$ cat src/rtl/rc_pwm_pkg.sv
// Shared types and default timing constants for the RC PWM generator.
// Widths are in clock cycles (1 cycle = 1 us at the 1 MHz board clock).
package rc_pwm_pkg;

    localparam int WIDTH_W              = 11;
    localparam int DEF_FRAME_PERIOD     = 20000;
    localparam int DEF_MIN_PULSE        = 1000;
    localparam int DEF_MAX_PULSE        = 2000;
    localparam int DEF_NEUTRAL_PULSE    = 1500;
    localparam int DEF_FAILSAFE_FRAMES  = 50;

    typedef enum logic [1:0] {
        ST_IDLE = 2'd0,
        ST_HIGH = 2'd1,
        ST_LOW  = 2'd2
    } pwm_state_t;

    function automatic logic [WIDTH_W-1:0] clamp_width(
        input logic [WIDTH_W-1:0] w,
        input logic [WIDTH_W-1:0] lo,
        input logic [WIDTH_W-1:0] hi
    );
        logic [WIDTH_W-1:0] r;
        if (w < lo) begin
            r = lo;
        end else if (w > hi) begin
            r = hi;
        end else begin
            r = w;
        end
        return r;
    endfunction

endpackage

$ cat src/rtl/rc_pwm_frame_timer.sv
// Frame position counter: wraps every FRAME_PERIOD cycles and flags the last
// HIGH cycle and the last cycle of the frame.
module rc_pwm_frame_timer
    import rc_pwm_pkg::*;
#(
    parameter int FRAME_PERIOD = DEF_FRAME_PERIOD
) (
    input  logic               clk,
    input  logic               rst_n,
    input  logic               start,
    input  logic               run,
    input  logic [WIDTH_W-1:0] high_len,
    output logic               high_done,
    output logic               frame_end
);

    localparam int CNT_W = $clog2(FRAME_PERIOD);
    localparam logic [CNT_W-1:0] LAST_CNT = CNT_W'(FRAME_PERIOD - 1);

    logic [CNT_W-1:0] count_r;
    logic [CNT_W-1:0] high_last_s;

    assign high_last_s = CNT_W'(high_len) - CNT_W'(1'b1);
    assign high_done   = (count_r == high_last_s);
    assign frame_end   = (count_r == LAST_CNT);

    // Position within the frame; restarts at a frame start or wrap, holds while idle.
    always_ff @(posedge clk or negedge rst_n) begin
        if (!rst_n) begin
            count_r <= '0;
        end else if (start || frame_end) begin
            count_r <= '0;
        end else if (run) begin
            count_r <= count_r + CNT_W'(1'b1);
        end else begin
            count_r <= count_r;
        end
    end

endmodule

$ cat src/rtl/rc_pwm_generator.sv
// RC servo/ESC PWM encoder: handshaked width command into a shadow register,
// applied only at frame starts. Optional failsafe under RC_PWM_FAILSAFE_EN.
module rc_pwm_generator
    import rc_pwm_pkg::*;
#(
    parameter int FRAME_PERIOD    = DEF_FRAME_PERIOD,
    parameter int MIN_PULSE       = DEF_MIN_PULSE,
    parameter int MAX_PULSE       = DEF_MAX_PULSE,
    parameter int NEUTRAL_PULSE   = DEF_NEUTRAL_PULSE,
    parameter int FAILSAFE_FRAMES = DEF_FAILSAFE_FRAMES
) (
    input  logic               clock_i,
    input  logic               reset_n_i,
    input  logic               enable_i,
    input  logic [WIDTH_W-1:0] width_i,
    input  logic               width_valid_i,
    output logic               width_ready_o,
    output logic               pwm_o,
    output logic               frame_start_o,
    output logic [WIDTH_W-1:0] active_width_o,
    output logic               clamped_o,
    output logic               failsafe_o
);

    localparam logic [WIDTH_W-1:0] MIN_W     = WIDTH_W'(MIN_PULSE);
    localparam logic [WIDTH_W-1:0] MAX_W     = WIDTH_W'(MAX_PULSE);
    localparam logic [WIDTH_W-1:0] NEUTRAL_W = WIDTH_W'(NEUTRAL_PULSE);

    pwm_state_t         state_r;
    logic               pwm_r;
    logic               frame_start_r;
    logic               clamped_r;
    logic               pending_r;
    logic [WIDTH_W-1:0] shadow_r;
    logic [WIDTH_W-1:0] active_r;

    logic               high_done_s;
    logic               frame_end_s;
    logic               begin_frame_s;
    logic               accept_s;
    logic               out_of_range_s;
    logic               run_s;

    // Ready is simply "no command waiting", so an accept can never coincide with a load.
    assign width_ready_o  = ~pending_r;
    assign accept_s       = width_valid_i & ~pending_r;
    assign out_of_range_s = (width_i < MIN_W) | (width_i > MAX_W);
    assign run_s          = (state_r != ST_IDLE);

    assign pwm_o          = pwm_r;
    assign frame_start_o  = frame_start_r;
    assign active_width_o = active_r;
    assign clamped_o      = clamped_r;

    // A new frame begins from IDLE, or at the wrap of a LOW phase, while enabled.
    always_comb begin
        begin_frame_s = 1'b0;
        case (state_r)
            ST_IDLE: begin_frame_s = enable_i;
            ST_LOW:  begin_frame_s = frame_end_s & enable_i;
            default: begin_frame_s = 1'b0;
        endcase
    end

    rc_pwm_frame_timer #(
        .FRAME_PERIOD (FRAME_PERIOD)
    ) u_timer (
        .clk       (clock_i),
        .rst_n     (reset_n_i),
        .start     (begin_frame_s),
        .run       (run_s),
        .high_len  (active_r),
        .high_done (high_done_s),
        .frame_end (frame_end_s)
    );

    // Frame FSM with registered pwm and frame-start outputs.
    always_ff @(posedge clock_i or negedge reset_n_i) begin
        if (!reset_n_i) begin
            state_r       <= ST_IDLE;
            pwm_r         <= 1'b0;
            frame_start_r <= 1'b0;
        end else if (begin_frame_s) begin
            state_r       <= ST_HIGH;
            pwm_r         <= 1'b1;
            frame_start_r <= 1'b1;
        end else begin
            frame_start_r <= 1'b0;
            case (state_r)
                ST_IDLE: begin
                    state_r <= ST_IDLE;
                    pwm_r   <= 1'b0;
                end
                ST_HIGH: begin
                    if (high_done_s) begin
                        state_r <= ST_LOW;
                        pwm_r   <= 1'b0;
                    end else begin
                        state_r <= ST_HIGH;
                        pwm_r   <= 1'b1;
                    end
                end
                ST_LOW: begin
                    pwm_r <= 1'b0;
                    if (frame_end_s) begin
                        state_r <= ST_IDLE;
                    end else begin
                        state_r <= ST_LOW;
                    end
                end
                default: begin
                    state_r <= ST_IDLE;
                    pwm_r   <= 1'b0;
                end
            endcase
        end
    end

    // Command handshake: clamp into the shadow register, release it at the next frame start.
    always_ff @(posedge clock_i or negedge reset_n_i) begin
        if (!reset_n_i) begin
            shadow_r  <= NEUTRAL_W;
            pending_r <= 1'b0;
            clamped_r <= 1'b0;
        end else begin
            clamped_r <= accept_s & out_of_range_s;
            if (accept_s) begin
                shadow_r  <= clamp_width(width_i, MIN_W, MAX_W);
                pending_r <= 1'b1;
            end else if (begin_frame_s && pending_r) begin
                pending_r <= 1'b0;
            end else begin
                pending_r <= pending_r;
            end
        end
    end

`ifdef RC_PWM_FAILSAFE_EN
    localparam int FS_W = $clog2(FAILSAFE_FRAMES + 1);
    localparam logic [FS_W-1:0] FS_LAST = FS_W'(FAILSAFE_FRAMES - 1);
    localparam logic [FS_W-1:0] FS_SAT  = FS_W'(FAILSAFE_FRAMES);

    logic [FS_W-1:0] stale_frames_r;
    logic            failsafe_r;

    assign failsafe_o = failsafe_r;

    // Active width update; frames without a fresh command eventually fall back to neutral.
    always_ff @(posedge clock_i or negedge reset_n_i) begin
        if (!reset_n_i) begin
            active_r       <= NEUTRAL_W;
            failsafe_r     <= 1'b0;
            stale_frames_r <= '0;
        end else if (begin_frame_s) begin
            if (pending_r) begin
                active_r       <= shadow_r;
                failsafe_r     <= 1'b0;
                stale_frames_r <= '0;
            end else if (stale_frames_r >= FS_LAST) begin
                active_r       <= NEUTRAL_W;
                failsafe_r     <= 1'b1;
                stale_frames_r <= FS_SAT;
            end else begin
                stale_frames_r <= stale_frames_r + FS_W'(1'b1);
            end
        end else if (state_r == ST_IDLE) begin
            stale_frames_r <= '0;
        end else begin
            stale_frames_r <= stale_frames_r;
        end
    end
`else
    assign failsafe_o = 1'b0;

    // Active width update: the last commanded width is held indefinitely.
    always_ff @(posedge clock_i or negedge reset_n_i) begin
        if (!reset_n_i) begin
            active_r <= NEUTRAL_W;
        end else if (begin_frame_s && pending_r) begin
            active_r <= shadow_r;
        end else begin
            active_r <= active_r;
        end
    end
`endif

endmodule

$ cat config.mk
export PLATFORM = ihp-sg13g2
export DESIGN_NAME = rc_pwm_generator
export DESIGN_NICKNAME = d
export VERILOG_FILES = /design/src/rtl/rc_pwm_pkg.sv /design/src/rtl/rc_pwm_frame_timer.sv /design/src/rtl/rc_pwm_generator.sv
export SDC_FILE = /design/constraint.sdc
export NUM_CORES = 1
export LEC_CHECK = 0
export BUFFER_PORTS_ARGS = -buffer_cell sg13g2_buf_2
export CORE_UTILIZATION = 55
export DETAILED_ROUTE_END_ITERATION = 8
export GPL_ROUTABILITY_DRIVEN = 1
export GPL_TIMING_DRIVEN = 0
export PLACE_DENSITY = 0.78
export SLEW_MARGIN = 20
export SYNTH_ARGS = -nofsm -noshare
export SYNTH_HDL_FRONTEND = slang
export SYNTH_SLANG_ARGS = --single-unit
$ cat constraint.sdc
create_clock -name clock_i -period 4.02 [get_ports clock_i]
set_input_delay 0.402 -clock clock_i [delete_from_list [all_inputs] [get_ports clock_i]]
set_output_delay 0.402 -clock clock_i [all_outputs]
set_load 0.005 [all_outputs]
==> impl_metrics.ini, run 1 <==
[synthesis]
synth.largest_area_cell = dfrbpq_1
yosysMostFrequentCell = dfrbpq_1
syn_avg_cell_area_sq_um = 16.4
synth_area_sq_um = 4180
ys_top_cells_by_count = 42 x dfrbpq_1, 27 x nand2_1, 25 x nor2_1
synth.distinct_cells = 29
synth_seq_area_share_pct = 49.3
synth_warnings = 1
synth.top_cell.area_share_pct = 49.3
syn-num-nets = 269
synth_area_leaders = dfrbpq_1 49%, mux2_1 6.5%, nand2_1 4.7%, xnor2_1 4.5%, nor2_1 4.3%
synth_top_flop_cell = dfrbpq_1
netlist_instances = 254
synth.ff_latch_count = 42

[grt]
grt.metal2_usage_pct = 18.6
first_global_vias = 1911
grt_overflow = 0
metal4_usage_pct = 0.192
grt_max_degree = 9
grt_pass1_wl_um = 11500
grt_use_total_pct = 7.01
use_metal3_pct = 10.3
grt_antenna_before_repair = 0
top_usage_layer = Metal2

[clocking]
cts_max_level = 3
cts-resized-gates = 0
post-cts-setup-buffers = 0
numCtsBuffers = 9
cts_buffer_depth = 2
clock-root-buffer = buf_4
cts_tree = done
clk_pin_slew_ns = 0.04
cts.sinks = 42
clk_latency_ns = 0.23
hold_buffers = 0

[power]
pwr-share-seq_pct = 63.4
comb_power_share_pct = 22.5
p_per_area_nw_per_um2 = 273
leakage_nw = 175
switching_share_pct = 24.3
power.switching_mw = 0.312
p_int_mw = 0.970
total_power_mw = 1.28
peakVddDrop_uv = 2620
p_clk_share_pct = 14.1

[cells_and_area]
n_fill_cell = 377
diodes = 0
area_growth_pct = 12.4
finalNetCount = 322
drive_above_1_share_pct = 13.2

[routing]
drt_first_pass_iters = 4
drc = 0
ant_nets = 0
wl_per_cell_um = 22.3
vias = 1854
via_per_inst = 5.96
drtIter0Drc = 139
drt_wl_total_um = 6950

[timing]
setup_viol_count_final = 0
finalWorstSetupSlack_ns = 2.35
drv_fanout = 0
finalHoldViolations = 0
maxSlewViolCount = 0
fin_worst_skew_ns = 0.00353
layout_min_cycle_time_ns = 1.67
fmax_mhz = 601
tightest_slew_ns = 0.317
fin_crit_sh_pct = 41.4
max_slew_margin_pct = 87.4
rsz0062_at_grt = no
fin_tns_setup_ns = 0

[place]
dp_hpwl_um = 5400
pre_cts_slack_ns = 2.37
gp_routability_congestion = 0.528
io_buffer_count = 28

[critical_path]
crit_type = flip-flop to flip-flop
cp-start-kind = flip-flop
reg2reg_depth = 8
worst_ep_required_time_ns = 4.14
cp-end-kind = flip-flop
critPathMaxFanout = 8
worst_ep_arrival_time_ns = 1.78

[floorplanning]
ioPinCount = 31
taps = 0
dieArea_sq_um = 14900
fp.dieH_um = 122
die-width_um = 122
start_util_pct = 57.8
design.core.area_sq_um = 7220
rows = 22

[outcome]
outcome = finished clean

[hold_path]
hold_depth = 2
hold_class = flip-flop to flip-flop

[flow_run]
cap_violations = 0
metrics by stage:
stage	utilization [%]	hold WS, ns	std cells	cell area (sq um)
finish	65.0	0.289	311	4700
global route	65.0	0.303	311	4700
CTS	65.0	0.291	311	4700
detailed placement	62.7	0.279	296	4530
global placement	61.3	0.271	282	4430
floorplan	-	0.262	254	4180
per-layer routing:
layer	part of all wire (%)	wire, um
Metal2	57	3960
Metal3	40	2810
Metal4	2.5	172
Metal5	0	0
cell type report:
cell class                 instances  area (sq um)  share of cell area, %
buffer                             7          58.1                   1.24
clock buffer                       9           131                   2.78
clock inverter                     6          32.7                  0.696
inverter                          19           103                   2.20
multi-input combinational        185          1950                   41.5
sequential                        42          2060                   43.8
tie                                1          7.26                  0.155
timing repair buffer              42           356                   7.57
cell usage in the layout, fill, tap and decap left out:
cell type / n
buf_2: 28
nor2_1: 25
nand4_1: 8
dfrbpq_1: 42
xor2_1: 7
or2_1: 5
mux2_1: 15
a21o_1: 4
o21ai_1: 15
a21oi_1: 9
a22oi_1: 3
nor4_2: 2
xnor2_1: 13
nand2_1: 27
nor2b_1: 4
nand2b_1: 9
nand3_1: 6
buf_1: 20
or4_1: 3
and2_1: 3
inv_1: 25
buf_4: 10
a21oi_2: 1
nand3b_1: 4
tielo: 1
and3_1: 1
nor3_1: 13
and4_1: 1
a221oi_1: 1
nor4_1: 6
cells by family after synthesis:
| logic type | after synthesis | synth area share [%] |
|---|---|---|
| xor+xnor | 20 | 6.95 |
| buf+inv | 26 | 3.87 |
| flops | 42 | 49.3 |
| simple gates | 117 | 25.3 |
| other cells | 1 | 0.174 |
| compound gates | 33 | 7.90 |
| mux | 15 | 6.52 |
path summary, 6_finish.rpt:
path / slack, ns / from / end
setup / recovery: 2.35 / active_width_o[5] / pwm_o
hold / removal: 0.29 / shadow_r[9] / shadow_r[9]
setup reg to reg: 2.35 / active_width_o[5] / pwm_o
hold reg to reg: 0.29 / shadow_r[9] / shadow_r[9]
max in group asynchronous: 2.98 / reset_n_i / active_width_o[1]
min in group asynchronous: 0.49 / reset_n_i / u_timer.count_r[4]
flip-flops by register name, summed over array words and instances (netlist names):
register	flops
active_width_o	11
clamped_o	1
frame_start_o	1
pending_r	1
pwm_o	1
shadow_r	11
state_r	1
u_timer.count_r	15
power groups by stage:
stage	sequential, mW	combinational, mW	clock (mW)
2_1_floorplan	0.802	0.197	0
3_3_place_gp	0.822	0.269	0
3_5_place_dp	0.823	0.288	0
4_1_cts	0.815	0.290	0.186
5_1_grt	0.830	0.322	0.203
6_report	0.813	0.288	0.181
worst max-delay path, stage by stage (launching register included):
cell	delay, ns
dfrbpq_1	0.18
buf_1	0.13
nand3b_1	0.18
nor4_2	0.24
nand3b_1	0.22
mux2_1	0.18
o21ai_1	0.06
or4_1	0.23
a21o_1	0.12
(Power assumes the default switching activity.)
==> run 2, diff against run 1 <==
--- a/config.mk
+++ b/config.mk
@@ -5,8 +5,9 @@
 export SDC_FILE = /design/constraint.sdc
 export NUM_CORES = 1
 export LEC_CHECK = 0
+export ABC_AREA = 1
 export BUFFER_PORTS_ARGS = -buffer_cell sg13g2_buf_2
-export CORE_UTILIZATION = 55
+export CORE_UTILIZATION = 52
 export DETAILED_ROUTE_END_ITERATION = 8
 export GPL_ROUTABILITY_DRIVEN = 1
 export GPL_TIMING_DRIVEN = 0
==> constraint.sdc (replaced) <==
create_clock -name clock_i -period 1.5 [get_ports clock_i]
set_input_delay 0.15 -clock clock_i [delete_from_list [all_inputs] [get_ports clock_i]]
set_output_delay 0.15 -clock clock_i [all_outputs]
set_load 0.005 [all_outputs]
==> run 2 against run 1 <==
Final cell count grew 15%. First-iteration DRC count shrank 33%. Die area grew 1.9%. Synthesized cell count grew 15%. Global-route usage shrank 0.46 points. Via count grew 9.1%. Clock power grew to 2.7 times the previous value. Fmax grew 16%. Worst hold slack lost 0.23 ns. Critical path type unchanged. Critical endpoint unchanged.
==> impl_metrics.ini, run 2 <==
[floorplanning]
die-width_um = 123
taps = 0
ioPinCount = 31
design.core.area_sq_um = 7300
rows = 22
dieArea_sq_um = 15200
fp.dieH_um = 123
start_util_pct = 55.5

[hold_path]
hold_class = primary input to flip-flop
hold_depth = 2

[grt]
grt_overflow = 0
first_global_vias = 1999
grt_use_total_pct = 6.55
grt_antenna_before_repair = 0
grt_max_degree = 9
grt_pass1_wl_um = 11600

[synthesis]
ys_top_cells_by_count = 67 x nand2_1, 48 x inv_1, 42 x dfrbpq_1
synth.distinct_cells = 23
synth_area_sq_um = 4060
netlist_instances = 292
synth_seq_area_share_pct = 50.7
syn-num-nets = 307
synth_area_leaders = dfrbpq_1 51%, nand2_1 12%, inv_1 6.4%, nor2_1 6.1%, o21ai_1 4.2%
synth.ff_latch_count = 42
synth_top_flop_cell = dfrbpq_1
synth_warnings = 1
yosysMostFrequentCell = nand2_1
synth.largest_area_cell = dfrbpq_1
syn_avg_cell_area_sq_um = 13.9
synth.top_cell.area_share_pct = 50.7

[clocking]
cts_max_level = 3
numCtsBuffers = 9
clk_latency_ns = 0.22
cts_buffer_depth = 2
cts_tree = done
clk_pin_slew_ns = 0.05
clock-root-buffer = buf_4
cts.sinks = 42

[routing]
metal3_length_um = 2920
drt_wl_total_um = 7020
drt_first_pass_iters = 4
metal2Wirelength_um = 3930
vias = 2023
via_per_inst = 5.65
metal4_length_um = 174
ant_nets = 0
drc = 0
drtIter0Drc = 93
wl_per_cell_um = 19.6

[critical_path]
worst_ep_arrival_time_ns = 1.55
cp-start-kind = flip-flop
critical-path-max-stage-delay_ns = 0.19
reg2reg_depth = 12
crit_type = flip-flop to flip-flop
worstPathCellList = nor2_2 > nand3_1 > nor3_2 > nand3_1 > nor2_1 > nand3_1 > nand2_1 > nand3_1 > nor2_2 > nand2_1 > nand2_1 > nand2_1
cp_slowest_cell = dfrbpq_2
critPathMaxFanout = 4
cp-end-kind = flip-flop
worst_ep_required_time_ns = 1.61

[timing]
layout_min_cycle_time_ns = 1.44
rsz0062_at_grt = yes
finalHoldViolations = 0
max_slew_margin_pct = 88.1
setup_viol_count_final = 0
tightest_slew_ns = 0.297
fin_crit_sh_pct = 95.8
fin_worst_skew_ns = 0.00365
holdWs_ns = 0.0634
fmax_mhz = 696
drv_fanout = 0
maxSlewViolCount = 0

[place]
gp_routability_congestion = 0.499
dp_hpwl_um = 5510
io_buffer_count = 29

[power]
switching_share_pct = 14.5
p_per_area_nw_per_um2 = 424
leakage_nw = 183
p_int_mw = 1.70
total_power_mw = 1.99
power.switching_mw = 0.288
p_clk_share_pct = 24.4
pwr-share-seq_pct = 73.1
peakVddDrop_uv = 11000
comb_power_share_pct = 2.5

[cells_and_area]
finalNetCount = 369
diodes = 0
area_growth_pct = 15.6
final_common_cell = nand2_1
largest_reg_flops = 15
drive_above_1_share_pct = 17.3
final_cell_mix = 64 x nand2_1, 54 x inv_1, 37 x dfrbpq_1, 33 x buf_2, 30 x nor2_1
max_flop_register = u_timer.count_r

[outcome]
outcome = finished clean

[flow_run]
cap_violations = 0
## run 2: changes by cell type after synthesis, moves of 6 or more
cell,previous run,this run
nand3_1,6,18
nand2_1,27,67
nand2b_1,9,0
inv_1,19,48
xor2_1,7,1
nor2_1,25,34
mux2_1,15,0
## run 2: per-stage QoR
step	std cells	setup WS, ns	cell area [sq um]	setup TNS [ns]	util, %
after floorplan	292	0.248	4060	0	-
after global routing	358	-0.125	4690	-0.241	64.2
after CTS	351	0.0217	4600	0	63.0
final	358	0.0628	4690	0	64.2
after detailed placement	332	-0.133	4400	-1.67	60.2
after global placement	321	0.00704	4320	0	59.1
## run 2: path summary, 6_finish.rpt
kind	start	end	slack, ns
worst max-delay path	active_width_o[1]	pwm_o	0.06
max in group asynchronous	reset_n_i	shadow_r[6]	0.66
min in group asynchronous	reset_n_i	u_timer.count_r[9]	0.30
worst max register to register	active_width_o[1]	pwm_o	0.06
worst min-delay path	width_i[2]	shadow_r[2]	0.06
worst min register to register	shadow_r[3]	active_width_o[3]	0.29
## run 2: routing by layer
metal	vias to the layer above	track usage [%]	part of all wire (%)
Metal5	-	0	0
Metal4	0	0.0917	2.5
Metal3	34	9.68	42
Metal2	893	17.5	56
Metal1	1096	-	-
## run 2: final cells by class
class / instances / area [sq um]
flip-flops and latches: 42 / 2070
inverters: 49 / 269
multi-input cells: 196 / 1720
clock buffers: 9 / 131
fillers: 395 / 2620
tie cells: 1 / 7.26
repair buffers: 51 / 434
clock inverters: 6 / 32.7
plain buffers: 4 / 32.7
## run 2: critical path, delay by kind of cell (launching register included)
kind | cells | cell delay, ns
DFF | 1 | 0.19
and+or+nand+nor | 12 | 1.16
## run 2: cells by family after synthesis
kind of cell	Yosys count	share of synthesized area (%)
AO/OA/AOI/OAI	36	8.36
other	1	0.179
AND/OR/NAND/NOR	151	30.1
flip-flops	42	50.7
XOR/XNOR	9	3.22
buffers and inverters	53	7.42
## run 2: what timing repair did
action	4_1_cts	5_1_grt
pin swaps	1	7
hold buffers	0	0
setup buffers	4	7
endpoints found under the setup margin	22	28
gates resized for setup	5	11
## run 2: power groups by stage
stage	Clock, mW	Sequential [mW]	Combinational, mW
after floorplan	0	1.47	0.0144
final	0.486	1.45	0.0495
after detailed placement	0	1.47	0.0494
after global routing	0.547	1.45	0.0561
after CTS	0.501	1.45	0.0496
after global placement	0	1.47	0.0434
==> run 3, diff against run 2 <==
--- a/config.mk
+++ b/config.mk
@@ -7,6 +7,7 @@
 export LEC_CHECK = 0
 export ABC_AREA = 1
 export BUFFER_PORTS_ARGS = -buffer_cell sg13g2_buf_2
+export CORE_MARGIN = 30
 export CORE_UTILIZATION = 52
 export DETAILED_ROUTE_END_ITERATION = 8
 export GPL_ROUTABILITY_DRIVEN = 1
==> constraint.sdc (replaced) <==
create_clock -name clock_i -period 1.3 [get_ports clock_i]
set_input_delay 0.13 -clock clock_i [delete_from_list [all_inputs] [get_ports clock_i]]
set_output_delay 0.13 -clock clock_i [all_outputs]
set_load 0.005 [all_outputs]
==> run 3 against run 2 <==
The flow now finishes with violations (negative setup slack). Combinational power grew 13%. Global-route usage shrank 1.8 points. Clock skew grew 0.0019 ns. Sequential power grew 16%. Worst hold slack lost 0.022 ns. Die area grew 45%. Critical endpoint unchanged. Largest power group unchanged.
==> impl_metrics.ini, run 3 (same netlist as run 2, synthesis figures left out) <==
[outcome]
outcome = finished with violations
violations = negative setup slack

[cells_and_area]
final_cell_area_sq_um = 4920
drive_above_1_share_pct = 22.4
ff_latch_area_sq_um = 2070
n_fill_cell = 392
diodes = 0
fin_util_pct = 64.4
final_cell_mix = 58 x nand2_1, 53 x inv_1, 35 x buf_2, 34 x buf_1, 33 x dfrbpq_1
final_common_cell = nand2_1
max_flop_register = u_timer.count_r
largest_reg_flops = 15
area_growth_pct = 21.2
finalNetCount = 386
multiInputGateArea_sq_um = 1780

[timing]
drv_fanout = 0
finalWorstSetupSlack_ns = -0.0751
fin_crit_sh_pct = 106
fin_tns_setup_ns = -0.149
setup_viol_count_final = 2
fmax_mhz = 727
finalHoldViolations = 0
rsz0062_at_grt = yes
maxSlewViolCount = 0
max_slew_margin_pct = 86.2
fin_worst_skew_ns = 0.00557
layout_min_cycle_time_ns = 1.38
tightest_slew_ns = 0.347

[routing]
metal4_length_um = 277
ant_nets = 0
drc = 0
metal3_length_um = 3010
drtIter0Drc = 150
drt_wl_total_um = 7570
drt_first_pass_iters = 4
metal2Wirelength_um = 4280
via_per_inst = 5.47
vias = 2053
wl_per_cell_um = 20.2

[critical_path]
worst_ep_arrival_time_ns = 1.49
critPathBufInv = 2
cp-end-kind = flip-flop
worstPathCellList = nor2_2 > nand4_1 > buf_1 > buf_1 > nand2_1 > nand2_1 > xnor2_1 > nand2_1 > nor2_2 > nand3_1 > nor2b_2 > nand2_2 > nand2_2 > nand2_2
critical-path-max-stage-delay_ns = 0.19
path_delay_family = simple AND/OR/NAND/NOR gates
crit_type = flip-flop to flip-flop
cp_slowest_cell = dfrbpq_2
cp-start-kind = flip-flop
critPathMaxFanout = 3
worst_ep_required_time_ns = 1.42

[clocking]
clk_latency_ns = 0.23
cts_max_level = 3
cts.sinks = 42
cts_buffer_depth = 2
clk_pin_slew_ns = 0.04
clock-root-buffer = buf_4
cts_tree = done
numCtsBuffers = 9
hold_buffers = 0

[flow_run]
cap_violations = 0

[place]
gp_routability_congestion = 0.500
dp_hpwl_um = 5720
placed_area_sq_um = 4390
io_buffer_count = 29

[floorplanning]
start_util_pct = 53.1
die-width_um = 148
ioPinCount = 31
design.core.area_sq_um = 7640
dieArea_sq_um = 22000
rows = 23
taps = 0
fp.dieH_um = 148

[grt]
grt_antenna_before_repair = 0
use_metal3_pct = 6.96
top_usage_layer = Metal2
metal4_usage_pct = 0
grt_max_degree = 9
grt_pass1_wl_um = 11800
first_global_vias = 1962
grt_use_total_pct = 4.75
grt.metal2_usage_pct = 12.7
grt_overflow = 0

[power]
leakage_nw = 196
peakVddDrop_uv = 5020
p_per_area_nw_per_um2 = 466

[hold_path]
hold_class = primary input to flip-flop
## run 3: power breakdown
group | switching [mW] | internal (mW) | total [mW]
Clock | 0.289 | 0.268 | 0.557
Combinational | 0.0334 | 0.0225 | 0.0559
Sequential | 0.00525 | 1.67 | 1.68
## run 3: through the flow
stage	cells	setup slack, ns	hold slack (ns)	total power [mW]
2_1_floorplan	292	0.0476	0.204	1.71
4_1_cts	362	-0.0515	0.0280	2.31
3_3_place_gp	321	-0.186	0.272	1.74
6_report	375	-0.0751	0.0411	2.29
5_1_grt	375	-0.187	0.0217	2.36
3_5_place_dp	331	-0.355	0.274	1.75
## run 3: cell type report
cell class                 instances  area share [%]
multi-input combinational        196            36.1
inverter                          49            5.50
clock inverter                     6           0.664
sequential                        42            42.2
clock buffer                       9            2.66
buffer                             4           0.701
tie                                1           0.148
timing repair buffer              68            12.0
## run 3: path summary, 6_finish.rpt
check	from	end	slack (ns)	cells past startpoint
max reg2reg	active_width_o[0]	pwm_o	-0.08	14
min in group asynchronous	reset_n_i	u_timer.count_r[11]	0.29	2
max	active_width_o[0]	pwm_o	-0.08	14
min	width_i[2]	shadow_r[2]	0.04	2
min reg2reg	shadow_r[4]	active_width_o[4]	0.29	2
max in group asynchronous	reset_n_i	shadow_r[3]	0.46	4
## run 3: repair_timing
action,in CTS,in global routing
gates resized for setup,22,20
pin swaps,9,14
setup endpoints to repair,29,29
setup buffers,16,14
## run 3: layer usage
layer / vias up / share of wire [%]
Metal1: 1131 / -
Metal2: 865 / 57
Metal3: 57 / 40
Metal4: 0 / 3.7
Metal5: - / 0
